$ cat src/rtl/gp_data_reg_pkg.sv
// Shared definitions for the gp_data_reg storage register.
// The parity helper is also used by the register testers' scoreboards.
// The op encoding names the per-cycle operation that benches apply to the register.
package gp_data_reg_pkg;

    localparam int DEF_DWIDTH = 8;
    localparam int MAX_DWIDTH = 64;

    typedef enum logic [1:0] {
        OP_IDLE = 2'd0,
        OP_LOAD = 2'd1,
        OP_CLR  = 2'd2
    } op_e;

    // Even-parity bit (XOR of all bits) of a value.
    // Narrower values are zero-extended by the caller; the zero bits do not change the result.
    function automatic logic even_par(input logic [MAX_DWIDTH-1:0] v);
        return ^v;
    endfunction

endpackage

$ cat src/rtl/gp_data_reg_par.sv
// Parity generator and checker for gp_data_reg.
// This module is instantiated only when GP_DATA_REG_PARITY_EN is defined.
// par is registered alongside q from the same next-state value, so the two always agree.
// par_err pulses for one cycle after a load whose d_par disagrees with the parity of d.
module gp_data_reg_par
    import gp_data_reg_pkg::*;
#(
    parameter int                DWIDTH  = DEF_DWIDTH,
    parameter logic [DWIDTH-1:0] RST_VAL = '0
) (
    input  logic              clk,
    input  logic              rst_n,
    input  logic              load,
    input  logic [DWIDTH-1:0] q_next,
    input  logic [DWIDTH-1:0] d,
    input  logic              d_par,
    output logic              par,
    output logic              par_err
);

    localparam logic RST_PAR = ^RST_VAL;

    logic [MAX_DWIDTH-1:0] q_ext;
    logic [MAX_DWIDTH-1:0] d_ext;
    logic                  par_d;
    logic                  par_q;
    logic                  par_err_d;
    logic                  par_err_q;

    // Zero-extend the operands to the helper's width, then derive the stored parity and the load check.
    always_comb begin
        q_ext              = '0;
        d_ext              = '0;
        q_ext[DWIDTH-1:0]  = q_next;
        d_ext[DWIDTH-1:0]  = d;
        par_d              = even_par(q_ext);
        par_err_d          = load & (d_par ^ even_par(d_ext));
    end

    // Register the parity and the error pulse on the same edge as q.
    always_ff @(posedge clk or negedge rst_n) begin
        if (!rst_n) begin
            par_q     <= RST_PAR;
            par_err_q <= 1'b0;
        end else begin
            par_q     <= par_d;
            par_err_q <= par_err_d;
        end
    end

    assign par     = par_q;
    assign par_err = par_err_q;

endmodule

$ cat src/rtl/gp_data_reg.sv
// gp_data_reg: a DWIDTH-bit storage register with load enable, synchronous clear
// and a one-cycle change pulse.
// Optional macro GP_DATA_REG_PARITY_EN adds the ports d_par, par and par_err.
// Clear takes priority over load.
// chg is high for the cycle after any edge where q took a different value.
module gp_data_reg
    import gp_data_reg_pkg::*;
#(
    parameter int                DWIDTH  = DEF_DWIDTH,
    parameter logic [DWIDTH-1:0] RST_VAL = '0
) (
    input  logic              clk,
    input  logic              rst_n,
    input  logic              en,
    input  logic              clr,
    input  logic [DWIDTH-1:0] d,
    output logic [DWIDTH-1:0] q,
    output logic              chg
`ifdef GP_DATA_REG_PARITY_EN
    ,
    input  logic              d_par,
    output logic              par,
    output logic              par_err
`endif
);

    logic [DWIDTH-1:0] q_d;
    logic [DWIDTH-1:0] q_q;
    logic              chg_d;
    logic              chg_q;

    // Next-state selection: clear beats load, otherwise hold.
    // When en is low, d is not selected, so an unknown d cannot reach q.
    always_comb begin
        q_d = q_q;
        if (clr) begin
            q_d = RST_VAL;
        end else if (en) begin
            q_d = d;
        end
        chg_d = (q_d != q_q);
    end

    // Storage and change flag; reset forces both immediately, regardless of clk.
    always_ff @(posedge clk or negedge rst_n) begin
        if (!rst_n) begin
            q_q   <= RST_VAL;
            chg_q <= 1'b0;
        end else begin
            q_q   <= q_d;
            chg_q <= chg_d;
        end
    end

    assign q   = q_q;
    assign chg = chg_q;

`ifdef GP_DATA_REG_PARITY_EN
    logic load;
    assign load = en & ~clr;

    gp_data_reg_par #(
        .DWIDTH  (DWIDTH),
        .RST_VAL (RST_VAL)
    ) u_par (
        .clk     (clk),
        .rst_n   (rst_n),
        .load    (load),
        .q_next  (q_d),
        .d       (d),
        .d_par   (d_par),
        .par     (par),
        .par_err (par_err)
    );
`endif

endmodule

$ cat config.mk
export PLATFORM = ihp-sg13g2
export DESIGN_NAME = gp_data_reg
export DESIGN_NICKNAME = d
export VERILOG_FILES = /design/src/rtl/gp_data_reg_pkg.sv /design/src/rtl/gp_data_reg_par.sv /design/src/rtl/gp_data_reg.sv
export SDC_FILE = /design/constraint.sdc
export NUM_CORES = 1
export LEC_CHECK = 0
export BUFFER_PORTS_ARGS = -buffer_cell sg13g2_buf_2
export CELL_PAD_IN_SITES_DETAIL_PLACEMENT = 1
export CELL_PAD_IN_SITES_GLOBAL_PLACEMENT = 1
export CORE_AREA = 20 20 83 86
export DETAILED_ROUTE_END_ITERATION = 8
export DIE_AREA = 0 0 103 106
export PLACE_DENSITY = 0.53
export SLEW_MARGIN = 20
export SYNTH_ARGS = -nofsm -noshare
export SYNTH_HDL_FRONTEND = slang
export SYNTH_SLANG_ARGS = --single-unit
$ cat constraint.sdc
create_clock -name clk -period 2.21 [get_ports clk]
set_input_delay 0.442 -clock clk [delete_from_list [all_inputs] [get_ports clk]]
set_output_delay 0.442 -clock clk [all_outputs]
set_load 0.02 [all_outputs]
==> Word-level counts from Yosys, hierarchy flattened <==
Cells that the tools add are included.
{ "op_classes": {"eq_ne": 1, "n_mux": 2} }
{ "op_table": {"columns": ["op", "count"], "rows": [
  ["8-bit 2-to-1 mux", 2],
  ["8-bit != test", 1]
]} }
{ "totals": {"regBits": 9, "in_bits": 12, "out_inout_bits": 9, "word_cells": 5} }

==> Logic depth before layout (Yosys ltp) <==
Gate-level depths: netlist (run 1).
{ "logic_depth": {"ltp_word": 3, "mapped_depth": 5, "ltp_nobuf": 5} }

==> Worst setup path after synthesis (run 1) <==
Ideal clock, no wire load.
{ "synth_path": {"kind": "input port to flip-flop", "startpoint": "input d[4]", "endpoint": "register chg_q, in the netlist chg", "setup_time_ps": 119, "t_arrival_ps": 965, "required_ps": 2091, "setup_slack_ps": 1126, "cell_stages": 5, "n_path_buf": 0, "cell_sequence": "nand2b_1 -> o21ai_1 -> or3_1 -> or4_1 -> a21o_1"} }
{ "synth_between": {"elab_chain_cells": 3} }
{ "synth_rtl": {"columns": ["item", "line_no", "source"], "rows": [
  ["from (decl)", "gp_data_reg.sv:16", "input logic [DWIDTH-1:0] d,"],
  ["8-bit 2-to-1 mux", "gp_data_reg.sv:38", "end else if (en) begin"],
  ["8-bit 2-to-1 mux", "gp_data_reg.sv:36", "if (clr) begin"],
  ["8-bit != test", "gp_data_reg.sv:41", "chg_d = (q_d != q_q);"],
  ["net chg_d", "gp_data_reg.sv:29", "logic chg_d;"],
  ["to (signal assigned)", "gp_data_reg.sv:51", "chg_q <= chg_d;"],
  ["to (decl)", "gp_data_reg.sv:30", "logic chg_q;"]
]} }
The timed path passes the listed nets, and every way through them passes these cells.

==> Worst setup path after layout (run 1) <==
{ "layout_path": {"startpoint": "register q_q[2], in the netlist q[2]", "endpoint": "output q[2]"} }
{ "layout_lines": {"columns": ["item", "line_no", "source"], "rows": [
  ["from (decl)", "gp_data_reg.sv:28", "logic [DWIDTH-1:0] q_q;"],
  ["from (signal assigned)", "gp_data_reg.sv:50", "q_q <= q_d;"],
  ["to (decl)", "gp_data_reg.sv:17", "output logic [DWIDTH-1:0] q,"]
]} }
No word-level cell between the ends.

==> results of run 1 <==
-- layout by cell type, fill, tap and decap left out --
cell type	n
buf_2	23
nand2b_1	12
a21oi_1	11
nand2_1	10
dfrbpq_1	9
inv_1	6
o21ai_1	4
buf_1	4
nor2_1	2
nor3_1	2
inv_8	1
or3_1	1
nor2b_1	1
a221oi_1	1
a22oi_1	1
or4_1	1
nand3_1	1
nor4_1	1
a21o_1	1
-- final timing paths --
kind / from / depth (start not counted) / slack [ps] / to
setup / recovery: q[2] / 1 / 1180 / q[2]
hold / removal: q[1] / 2 / 340 / q[1]
setup reg to reg: q[2] / 5 / 1300 / chg
hold reg to reg: q[1] / 2 / 340 / q[1]
max in group asynchronous: rst_n / 2 / 1500 / q[6]
min in group asynchronous: rst_n / 1 / 490 / q[1]
-- cells by family after synthesis --
| group | synth area share [%] |
|---|---|
| AO/OA/AOI/OAI | 18.3 |
| flip-flops | 46.3 |
| AND/OR/NAND/NOR | 28.4 |
| buffers and inverters | 7.05 |
-- report_power, final --
part / internal, W / switching (W)
clock network: 0.0000284 / 0.0000380
logic: 0.0000242 / 0.0000277
registers: 0.000229 / 0.00000580
total: 0.000281 / 0.0000715
-- metrics by stage --
step / setup slack [ps] / std cells / total power [W]
6_report: 1180 / 92 / 0.000353
5_1_grt: 1140 / 92 / 0.000371
4_1_cts: 1160 / 92 / 0.000359
3_5_place_dp: 1020 / 88 / 0.000291
3_3_place_gp: 1030 / 88 / 0.000290
2_1_floorplan: 1130 / 67 / 0.000266
-- flip-flops by register name (all words and copies together) (netlist names) --
signal	flops
q	8
chg	1
-- layer usage --
layer	vias up	track usage [%]
Metal4	0	0
Metal2	230	8.18
Metal3	4	4.94
Metal1	280	-
Metal5	-	0
-- layout make-up --
cell class / count / area [um^2] / share of cell area [%]
clock buffers: 3 / 27.2 / 2.32
multi-input cells: 49 / 445 / 37.9
clock inverters: 1 / 5.44 / 0.464
flip-flops and latches: 9 / 441 / 37.6
inverters: 6 / 45.4 / 3.86
repair buffers: 24 / 210 / 17.9
==> flow_summary_export.csv, run 1 <==
group,metric,value,unit
power_and_ir_drop,power.ir.vdd_worst,2520,uV
sta,max_fanout_violation_count,0,
drt,route.layer.metal2.wl,1310,um
layout,layout_cell_share_with_drive_strength_beyond_1,26.1,%
cts,cts.htree.levels,1,
placed_design,gp_congestion,0.503,
setup_path,critPathMaxStageDelay,280,ps
drt,metal3_wirelength,994,um
cts,ctsLongestPathBuffers,2,
grt,antenna_found_initial,0,
sta,period_needed,1030,ps
cts,clockRootBuffer,"buf_2",
setup_path,crit_type,"register to output pin",
cts,cts_setup_buffers,0,
grt,grt_pass1_wl,3590,um
sta,final_hold_viol_count,0,
drt,routed_wirelength_normalized_by_instance_count,25.1,um
drt,detail_route.iter0.violations,17,
hold_path,holdCritPathClass,"register to register",
synth,synth_top_cell_by_area,"dfrbpq_1",
synth,synth-seq-cells,9,
cts,cts.reportedPaths.clkPinSlew,60,ps
layout,antennaDiodeCount,0,
layout,nets,105,
setup_path,worstPathBufferInverterCount,1,
setup_path,cpLargestDelayFamily,"flip-flops",
drt,drc_errors_left,0,
floorplan,tapCellCount,0,
sta,rsz0062_at_grt,"no",
synth,avgSynthCellArea,14.2,um^2
drt,ant_nets,0,
power_and_ir_drop,power.density_cell_area,301,nW/um^2
layout,post-route-util,31.1,%
drt,metal4RoutedLength,7,um
drt,drt-vias-per-instance,5.59,
placed_design,hpwl,1870,um
sta,setup_tns,0,ps
cts,clock_sink_count,9,
synth,synth-main-ff-cell,"dfrbpq_1",
synth,postSynthNetCount,79,
power_and_ir_drop,static-leakage-power,158,nW
layout,finalInstanceArea,1170,um^2
floorplan,placementRows,16,
floorplan,ioPinCount,21,
sta,worst_pin_slew,163,ps
cts,cts_tree,"built",
synth,synth_most_common_cell,"nand2b_1",
floorplan,die_w,103,um
synth,netlist_area,953,um^2
floorplan,core_region_area,3770,um^2
setup_path,timing.critical_path.slowest_stage_cell,"dfrbpq_1",
cts,post_cts.resized_instances,0,
cts,cts-hold-fix-buffers,0,
drt,dr_top_layer,"Metal4",
drt,wirelength,2310,um
cts,clk-insertion-delay-late,160,ps
sta,hold_slack,340,ps
sta,slew_headroom,93.5,%
setup_path,timing.critical_path.cells,"buf_2",
grt,first_global_vias,576,
setup_path,critPathMaxFanout,4,
floorplan,die_area,10900,um^2
setup_path,critPathLaunchType,"register",
synth,netlist-cell-type-count,18,
placed_design,post_dp_cell_area,1140,um^2
setup_path,critPathArrivalTime,590,ps
synth,synth.yosys.seq_area_share,46.3,%
floorplan,die-height,106,um
synth,synth.area.top_cells,"dfrbpq_1, nand2b_1, a21oi_1, nand2_1, o21ai_1",
floorplan,start_util,25.2,%
grt,grt_max_degree,9,
sta,post-route-period-util,46.6,%
synth,synthesis.yosys.warnings,1,
sta,report.final.setup_viol,0,
sta,slew_violations,0,
layout,area.growth.synth_to_final,23.2,%
sta,fmax,0.970,GHz
sta,finalClockSkew,0.710,ps
setup_path,crit_path_end_kind,"output pin",
job,timing.max_cap.violations,0,
placed_design,count_of_input_and_output_buffers,20,
layout,n_fill_cell,291,
grt,globalRouteOverflowTotal,0,
synth,syn_inst,67,
synth,synth_top_area_share,46.3,%
synth,synth_top_cells_by_count,"nand2b_1, a21oi_1, nand2_1",
drt,num_vias,514,
setup_path,worstPathRequired,1770,ps
cts,cts_buffers,3,
drt,drtPass1Iterations,4,
grt,grt_use_total,3.16,%
status,status,"finished clean",
Power figures use the tool's default switching activity.
==> run 2: changes to the inputs <==
clock period = 1 ns   (was 2.21 ns; I/O delays follow)
==> run 2 against run 1 <==
Compared with the run above:
- die area is the same
- utilization grew 0.77 points
- non-clock buffer count grew 4
- clock skew grew 1.6 ps
- final cell count grew 4.3%
- worst setup slack lost 1100 ps
- via count grew 2.3%
- total power grew 120%
- largest power group unchanged
- highest routed layer unchanged
==> flow_summary_export.csv, run 2 (synthesized netlist as in run 1, its figures left out) <==
group,metric,value,unit
sta,hold_slack,221,ps
power_and_ir_drop,power.ir.vdd_worst,3370,uV
grt,grt_pass1_wl,3970,um
floorplan,die_area,10900,um^2
power_and_ir_drop,swShare,20.6,%
floorplan,ioPinCount,21,
setup_path,crit_path_end_kind,"register",
drt,num_vias,526,
setup_path,timing.critical_path.cells,"inv_8 -> o21ai_1 -> or3_1 -> or4_1 -> a21o_1",
grt,globalRouteOverflowTotal,0,
floorplan,die-height,106,um
setup_path,crit_type,"register to register",
placed_design,post_dp_cell_area,1170,um^2
cts,clockRootBuffer,"buf_2",
layout,antennaDiodeCount,0,
floorplan,core_region_area,3770,um^2
drt,drtPass1Iterations,4,
placed_design,gp_congestion,0.503,
cts,cts-hold-fix-buffers,0,
layout,max_reg_flops,8,
power_and_ir_drop,power.clock.fraction,18.8,%
sta,report.final.setup_viol,0,
layout,post-route-util,31.9,%
layout,layout_cell_share_with_drive_strength_beyond_1,25.0,%
setup_path,cpLargestDelayFamily,"simple AND/OR/NAND/NOR gates",
placed_design,count_of_input_and_output_buffers,20,
grt,antenna_found_initial,0,
layout,layout_common_cells,"buf_2, nand2b_1, a21oi_1, nand2_1, dfrbpq_1",
drt,detail_route.iter0.violations,37,
cts,clk-insertion-delay-late,160,ps
sta,worst_pin_slew,192,ps
setup_path,critPathMaxStageDelay,260,ps
cts,cts_buffers,3,
setup_path,critPathArrivalTime,970,ps
layout,n_fill_cell,297,
floorplan,start_util,25.2,%
placed_design,dp_worst_setup_slack,58.8,ps
placed_design,hpwl,2030,um
power_and_ir_drop,internal_power,0.000624,W
cts,ctsLongestPathBuffers,2,
setup_path,worstPathRequired,1060,ps
grt,grt_max_degree,9,
sta,post-route-period-util,91.6,%
grt,grt_use_total,3.49,%
setup_path,worstPathBufferInverterCount,1,
drt,drc_errors_left,0,
drt,metal4RoutedLength,18,um
sta,fmax,1.09,GHz
setup_path,critPathLaunchType,"register",
sta,finalClockSkew,2.28,ps
drt,wirelength,2470,um
cts,clock_sink_count,9,
layout,finalInstanceArea,1200,um^2
power_and_ir_drop,power.net_switching,0.000162,W
cts,cts.htree.levels,1,
sta,slew_headroom,92.3,%
cts,post_cts.resized_instances,0,
sta,final_hold_viol_count,0,
setup_path,critPathMaxFanout,4,
floorplan,die_w,103,um
job,timing.max_cap.violations,0,
layout,area.growth.synth_to_final,26.3,%
power_and_ir_drop,combPwrFrac,15.3,%
drt,ant_nets,0,
layout,nets,109,
cts,cts.reportedPaths.clkPinSlew,60,ps
sta,worst_slack_setup_final,83.7,ps
power_and_ir_drop,power.density_cell_area,653,nW/um^2
setup_path,timing.critical_path.slowest_stage_cell,"dfrbpq_1",
drt,routed_wirelength_normalized_by_instance_count,25.8,um
drt,drt-vias-per-instance,5.48,
layout,most_common_library_cell_in_the_layout_ignoring_fill_and_taps,"buf_2",
sta,rsz0062_at_grt,"no",
status,status,"finished clean",
sta,max_fanout_violation_count,0,
power_and_ir_drop,power.share.sequential,65.9,%
floorplan,tapCellCount,0,
drt,metal3_wirelength,1030,um
cts,cts_tree,"built",
power_and_ir_drop,static-leakage-power,155,nW
sta,period_needed,916,ps
cts,cts_setup_buffers,0,
floorplan,placementRows,16,
sta,setup_tns,0,ps
sta,slew_violations,0,
hold_path,holdCritPathClass,"primary input to register",
drt,route.layer.metal2.wl,1420,um
grt,first_global_vias,614,
[run 2: power groups by stage]
| stage | sequential, W | combinational (W) | clock [W] |
|---|---|---|---|
| after global routing | 0.000519 | 0.000135 | 0.000172 |
| after detailed placement | 0.000526 | 0.000121 | 0 |
| after CTS | 0.000518 | 0.000122 | 0.000158 |
| after floorplan | 0.000536 | 0.0000514 | 0 |
| after global placement | 0.000525 | 0.000120 | 0 |
| final | 0.000518 | 0.000120 | 0.000148 |
[run 2: worst paths after layout]
path / slack (ps) / endpoint / cells past startpoint / from
setup / recovery: 80 / chg / 5 / q[2]
hold / removal: 220 / q[7] / 3 / d[7]
setup reg to reg: 80 / chg / 5 / q[2]
hold reg to reg: 340 / q[6] / 2 / q[6]
max in group asynchronous: 550 / q[6] / 2 / rst_n
min in group asynchronous: 260 / q[1] / 1 / rst_n
[run 2: per-layer routing]
metal / share of wire [%] / up-vias / GRT usage [%]
Metal5: 0 / - / 0
Metal4: 0.73 / 0 / 0
Metal3: 42 / 6 / 5.13
Metal2: 58 / 231 / 9.47
Metal1: - / 289 / -
[run 2: area by class of cell]
type                            instances  area, um^2  share of cell area [%]
Clock inverter                          1        5.44                   0.452
Timing Repair Buffer                   28         240                    19.9
Multi-Input combinational cell         49         445                    37.0
Sequential cell                         9         441                    36.7
Inverter                                6        45.4                    3.77
Clock buffer                            3        27.2                    2.26
[run 2: worst min-delay path, cell delays in order]
cell and delay, ps:
buf_2 70, nand2_1 40, a21oi_1 50
[run 2: per-stage QoR]
step	cells	power, W
3_5_place_dp	92	0.000648
3_3_place_gp	92	0.000645
4_1_cts	96	0.000798
6_report	96	0.000786
2_1_floorplan	67	0.000588
5_1_grt	96	0.000826
==> run 3: changes to the inputs <==
RECOVER_POWER = 50   (was unset)
==> run 3 against run 2 <==
Compared with the run above:
- first-iteration DRC count is 2.7% higher
- highest routed layer unchanged
- clock-buffer cell count did not move
- clock power is essentially flat
- routed wire length about the same
- worst setup slack about the same
- sequential power is essentially flat
- critical endpoint unchanged
- sequential share of layout area rose by 0.11 points
- total power shrank 0.13%
==> flow_summary_export.csv, run 3 (synthesized netlist as in run 1, its figures left out) <==
group,metric,value,unit
drt,drt-vias-per-instance,5.47,
layout,antennaDiodeCount,0,
layout,finalInstanceArea,1200,um^2
sta,slew_headroom,92.3,%
drt,wirelength,2470,um
floorplan,die_area,10900,um^2
layout,most_common_library_cell_in_the_layout_ignoring_fill_and_taps,"buf_2",
drt,drc_errors_left,0,
layout,post-route-util,31.8,%
sta,max_fanout_violation_count,0,
drt,drtPass1Iterations,4,
cts,clockRootBuffer,"buf_2",
placed_design,numPlacedInstances,92,
sta,finalClockSkew,2.26,ps
cts,clk-insertion-delay-late,160,ps
grt,grt_use_total,3.49,%
setup_path,critPathArrivalTime,970,ps
setup_path,worstPathRequired,1060,ps
hold_path,holdCritPathClass,"primary input to register",
sta,fmax,1.09,GHz
layout,max_reg_flops,8,
sta,worst_slack_setup_final,83.7,ps
sta,worst_pin_slew,192,ps
floorplan,die_w,103,um
drt,ant_nets,0,
setup_path,critPathMaxStageDelay,260,ps
setup_path,crit_type,"register to register",
setup_path,crit_path_end_kind,"register",
placed_design,dp_worst_setup_slack,58.8,ps
sta,slew_violations,0,
floorplan,die-height,106,um
sta,post-route-period-util,91.6,%
setup_path,cpLargestDelayFamily,"simple AND/OR/NAND/NOR gates",
cts,cts-hold-fix-buffers,0,
floorplan,start_util,25.2,%
status,status,"finished clean",
layout,nets,109,
grt,first_global_vias,614,
grt,grt_pass1_wl,3970,um
drt,num_vias,525,
setup_path,critPathMaxFanout,4,
placed_design,gp_congestion,0.503,
drt,routed_wirelength_normalized_by_instance_count,25.7,um
placed_design,hpwl,2030,um
grt,antenna_found_initial,0,
layout,finish.cell_count_without_fillers,96,
job,timing.max_cap.violations,0,
cts,cts.htree.levels,1,
layout,layout_common_cells,"buf_2, nand2b_1, a21oi_1, nand2_1, buf_1",
cts,cts.reportedPaths.clkPinSlew,60,ps
placed_design,count_of_input_and_output_buffers,20,
power_and_ir_drop,power.ir.vdd_worst,3370,uV
layout,layout_cell_share_with_drive_strength_beyond_1,22.9,%
setup_path,timing.critical_path.cells,"inv_8 -> o21ai_1 -> or3_1 -> or4_1 -> a21o_1",
drt,detail_route.iter0.violations,38,
sta,rsz0062_at_grt,"no",
layout,area.growth.synth_to_final,25.9,%
cts,cts_buffers,3,
floorplan,core_region_area,3770,um^2
grt,grt_max_degree,9,
floorplan,tapCellCount,0,
power_and_ir_drop,power.density_cell_area,654,nW/um^2
cts,cts_setup_buffers,0,
power_and_ir_drop,static-leakage-power,155,nW
setup_path,timing.critical_path.slowest_stage_cell,"dfrbpq_1",
cts,clock_sink_count,9,
cts,cts_tree,"built",
floorplan,ioPinCount,21,
sta,report.final.setup_viol,0,
cts,ctsLongestPathBuffers,2,
sta,final_hold_viol_count,0,
floorplan,placementRows,16,
sta,setup_tns,0,ps
placed_design,post_dp_cell_area,1170,um^2
sta,period_needed,916,ps
grt,globalRouteOverflowTotal,0,
setup_path,critPathLaunchType,"register",
setup_path,worstPathBufferInverterCount,1,
cts,post_cts.resized_instances,0,
run 3: per-layer routing:
layer	global-route usage, %	wire, um	vias to the layer above
Metal5	0	0	-
Metal4	0	18	0
Metal3	5.13	1030	6
Metal2	9.47	1430	230
Metal1	-	-	289
run 3: tightest hold or removal path, stage by stage:
cell and delay, ps:
buf_2 70, nand2_1 40, a21oi_1 50
run 3: worst paths after layout:
check                             to  slack [ps]  depth (start not counted)  startpoint
worst min register to register  q[6]         340                          2        q[6]
worst max-delay path             chg          80                          5        q[2]
worst max register to register   chg          80                          5        q[2]
min in group asynchronous       q[1]         330                          1       rst_n
worst min-delay path            q[7]         220                          3        d[7]
max in group asynchronous       q[6]         480                          2       rst_n
run 3: cell type report:
type | count | area, um^2
fill | 296 | 2570
multi-input combinational | 49 | 445
sequential | 9 | 441
timing repair buffer | 28 | 236
inverter | 6 | 45.4
clock buffer | 3 | 27.2
clock inverter | 1 | 5.44
run 3: power by group:
| group | internal [W] | total (W) | switching (W) |
|---|---|---|---|
| sequential | 0.000505 | 0.000518 | 0.0000128 |
| combinational | 0.0000548 | 0.000119 | 0.0000640 |
| clock | 0.0000628 | 0.000148 | 0.0000849 |
| total | 0.000623 | 0.000785 | 0.000162 |
run 3: metrics by stage:
stage | total power (W) | hold WS [ps]
6_report | 0.000785 | 221
3_3_place_gp | 0.000645 | 320
2_1_floorplan | 0.000588 | 297
3_5_place_dp | 0.000648 | 327
4_1_cts | 0.000798 | 215
5_1_grt | 0.000825 | 214
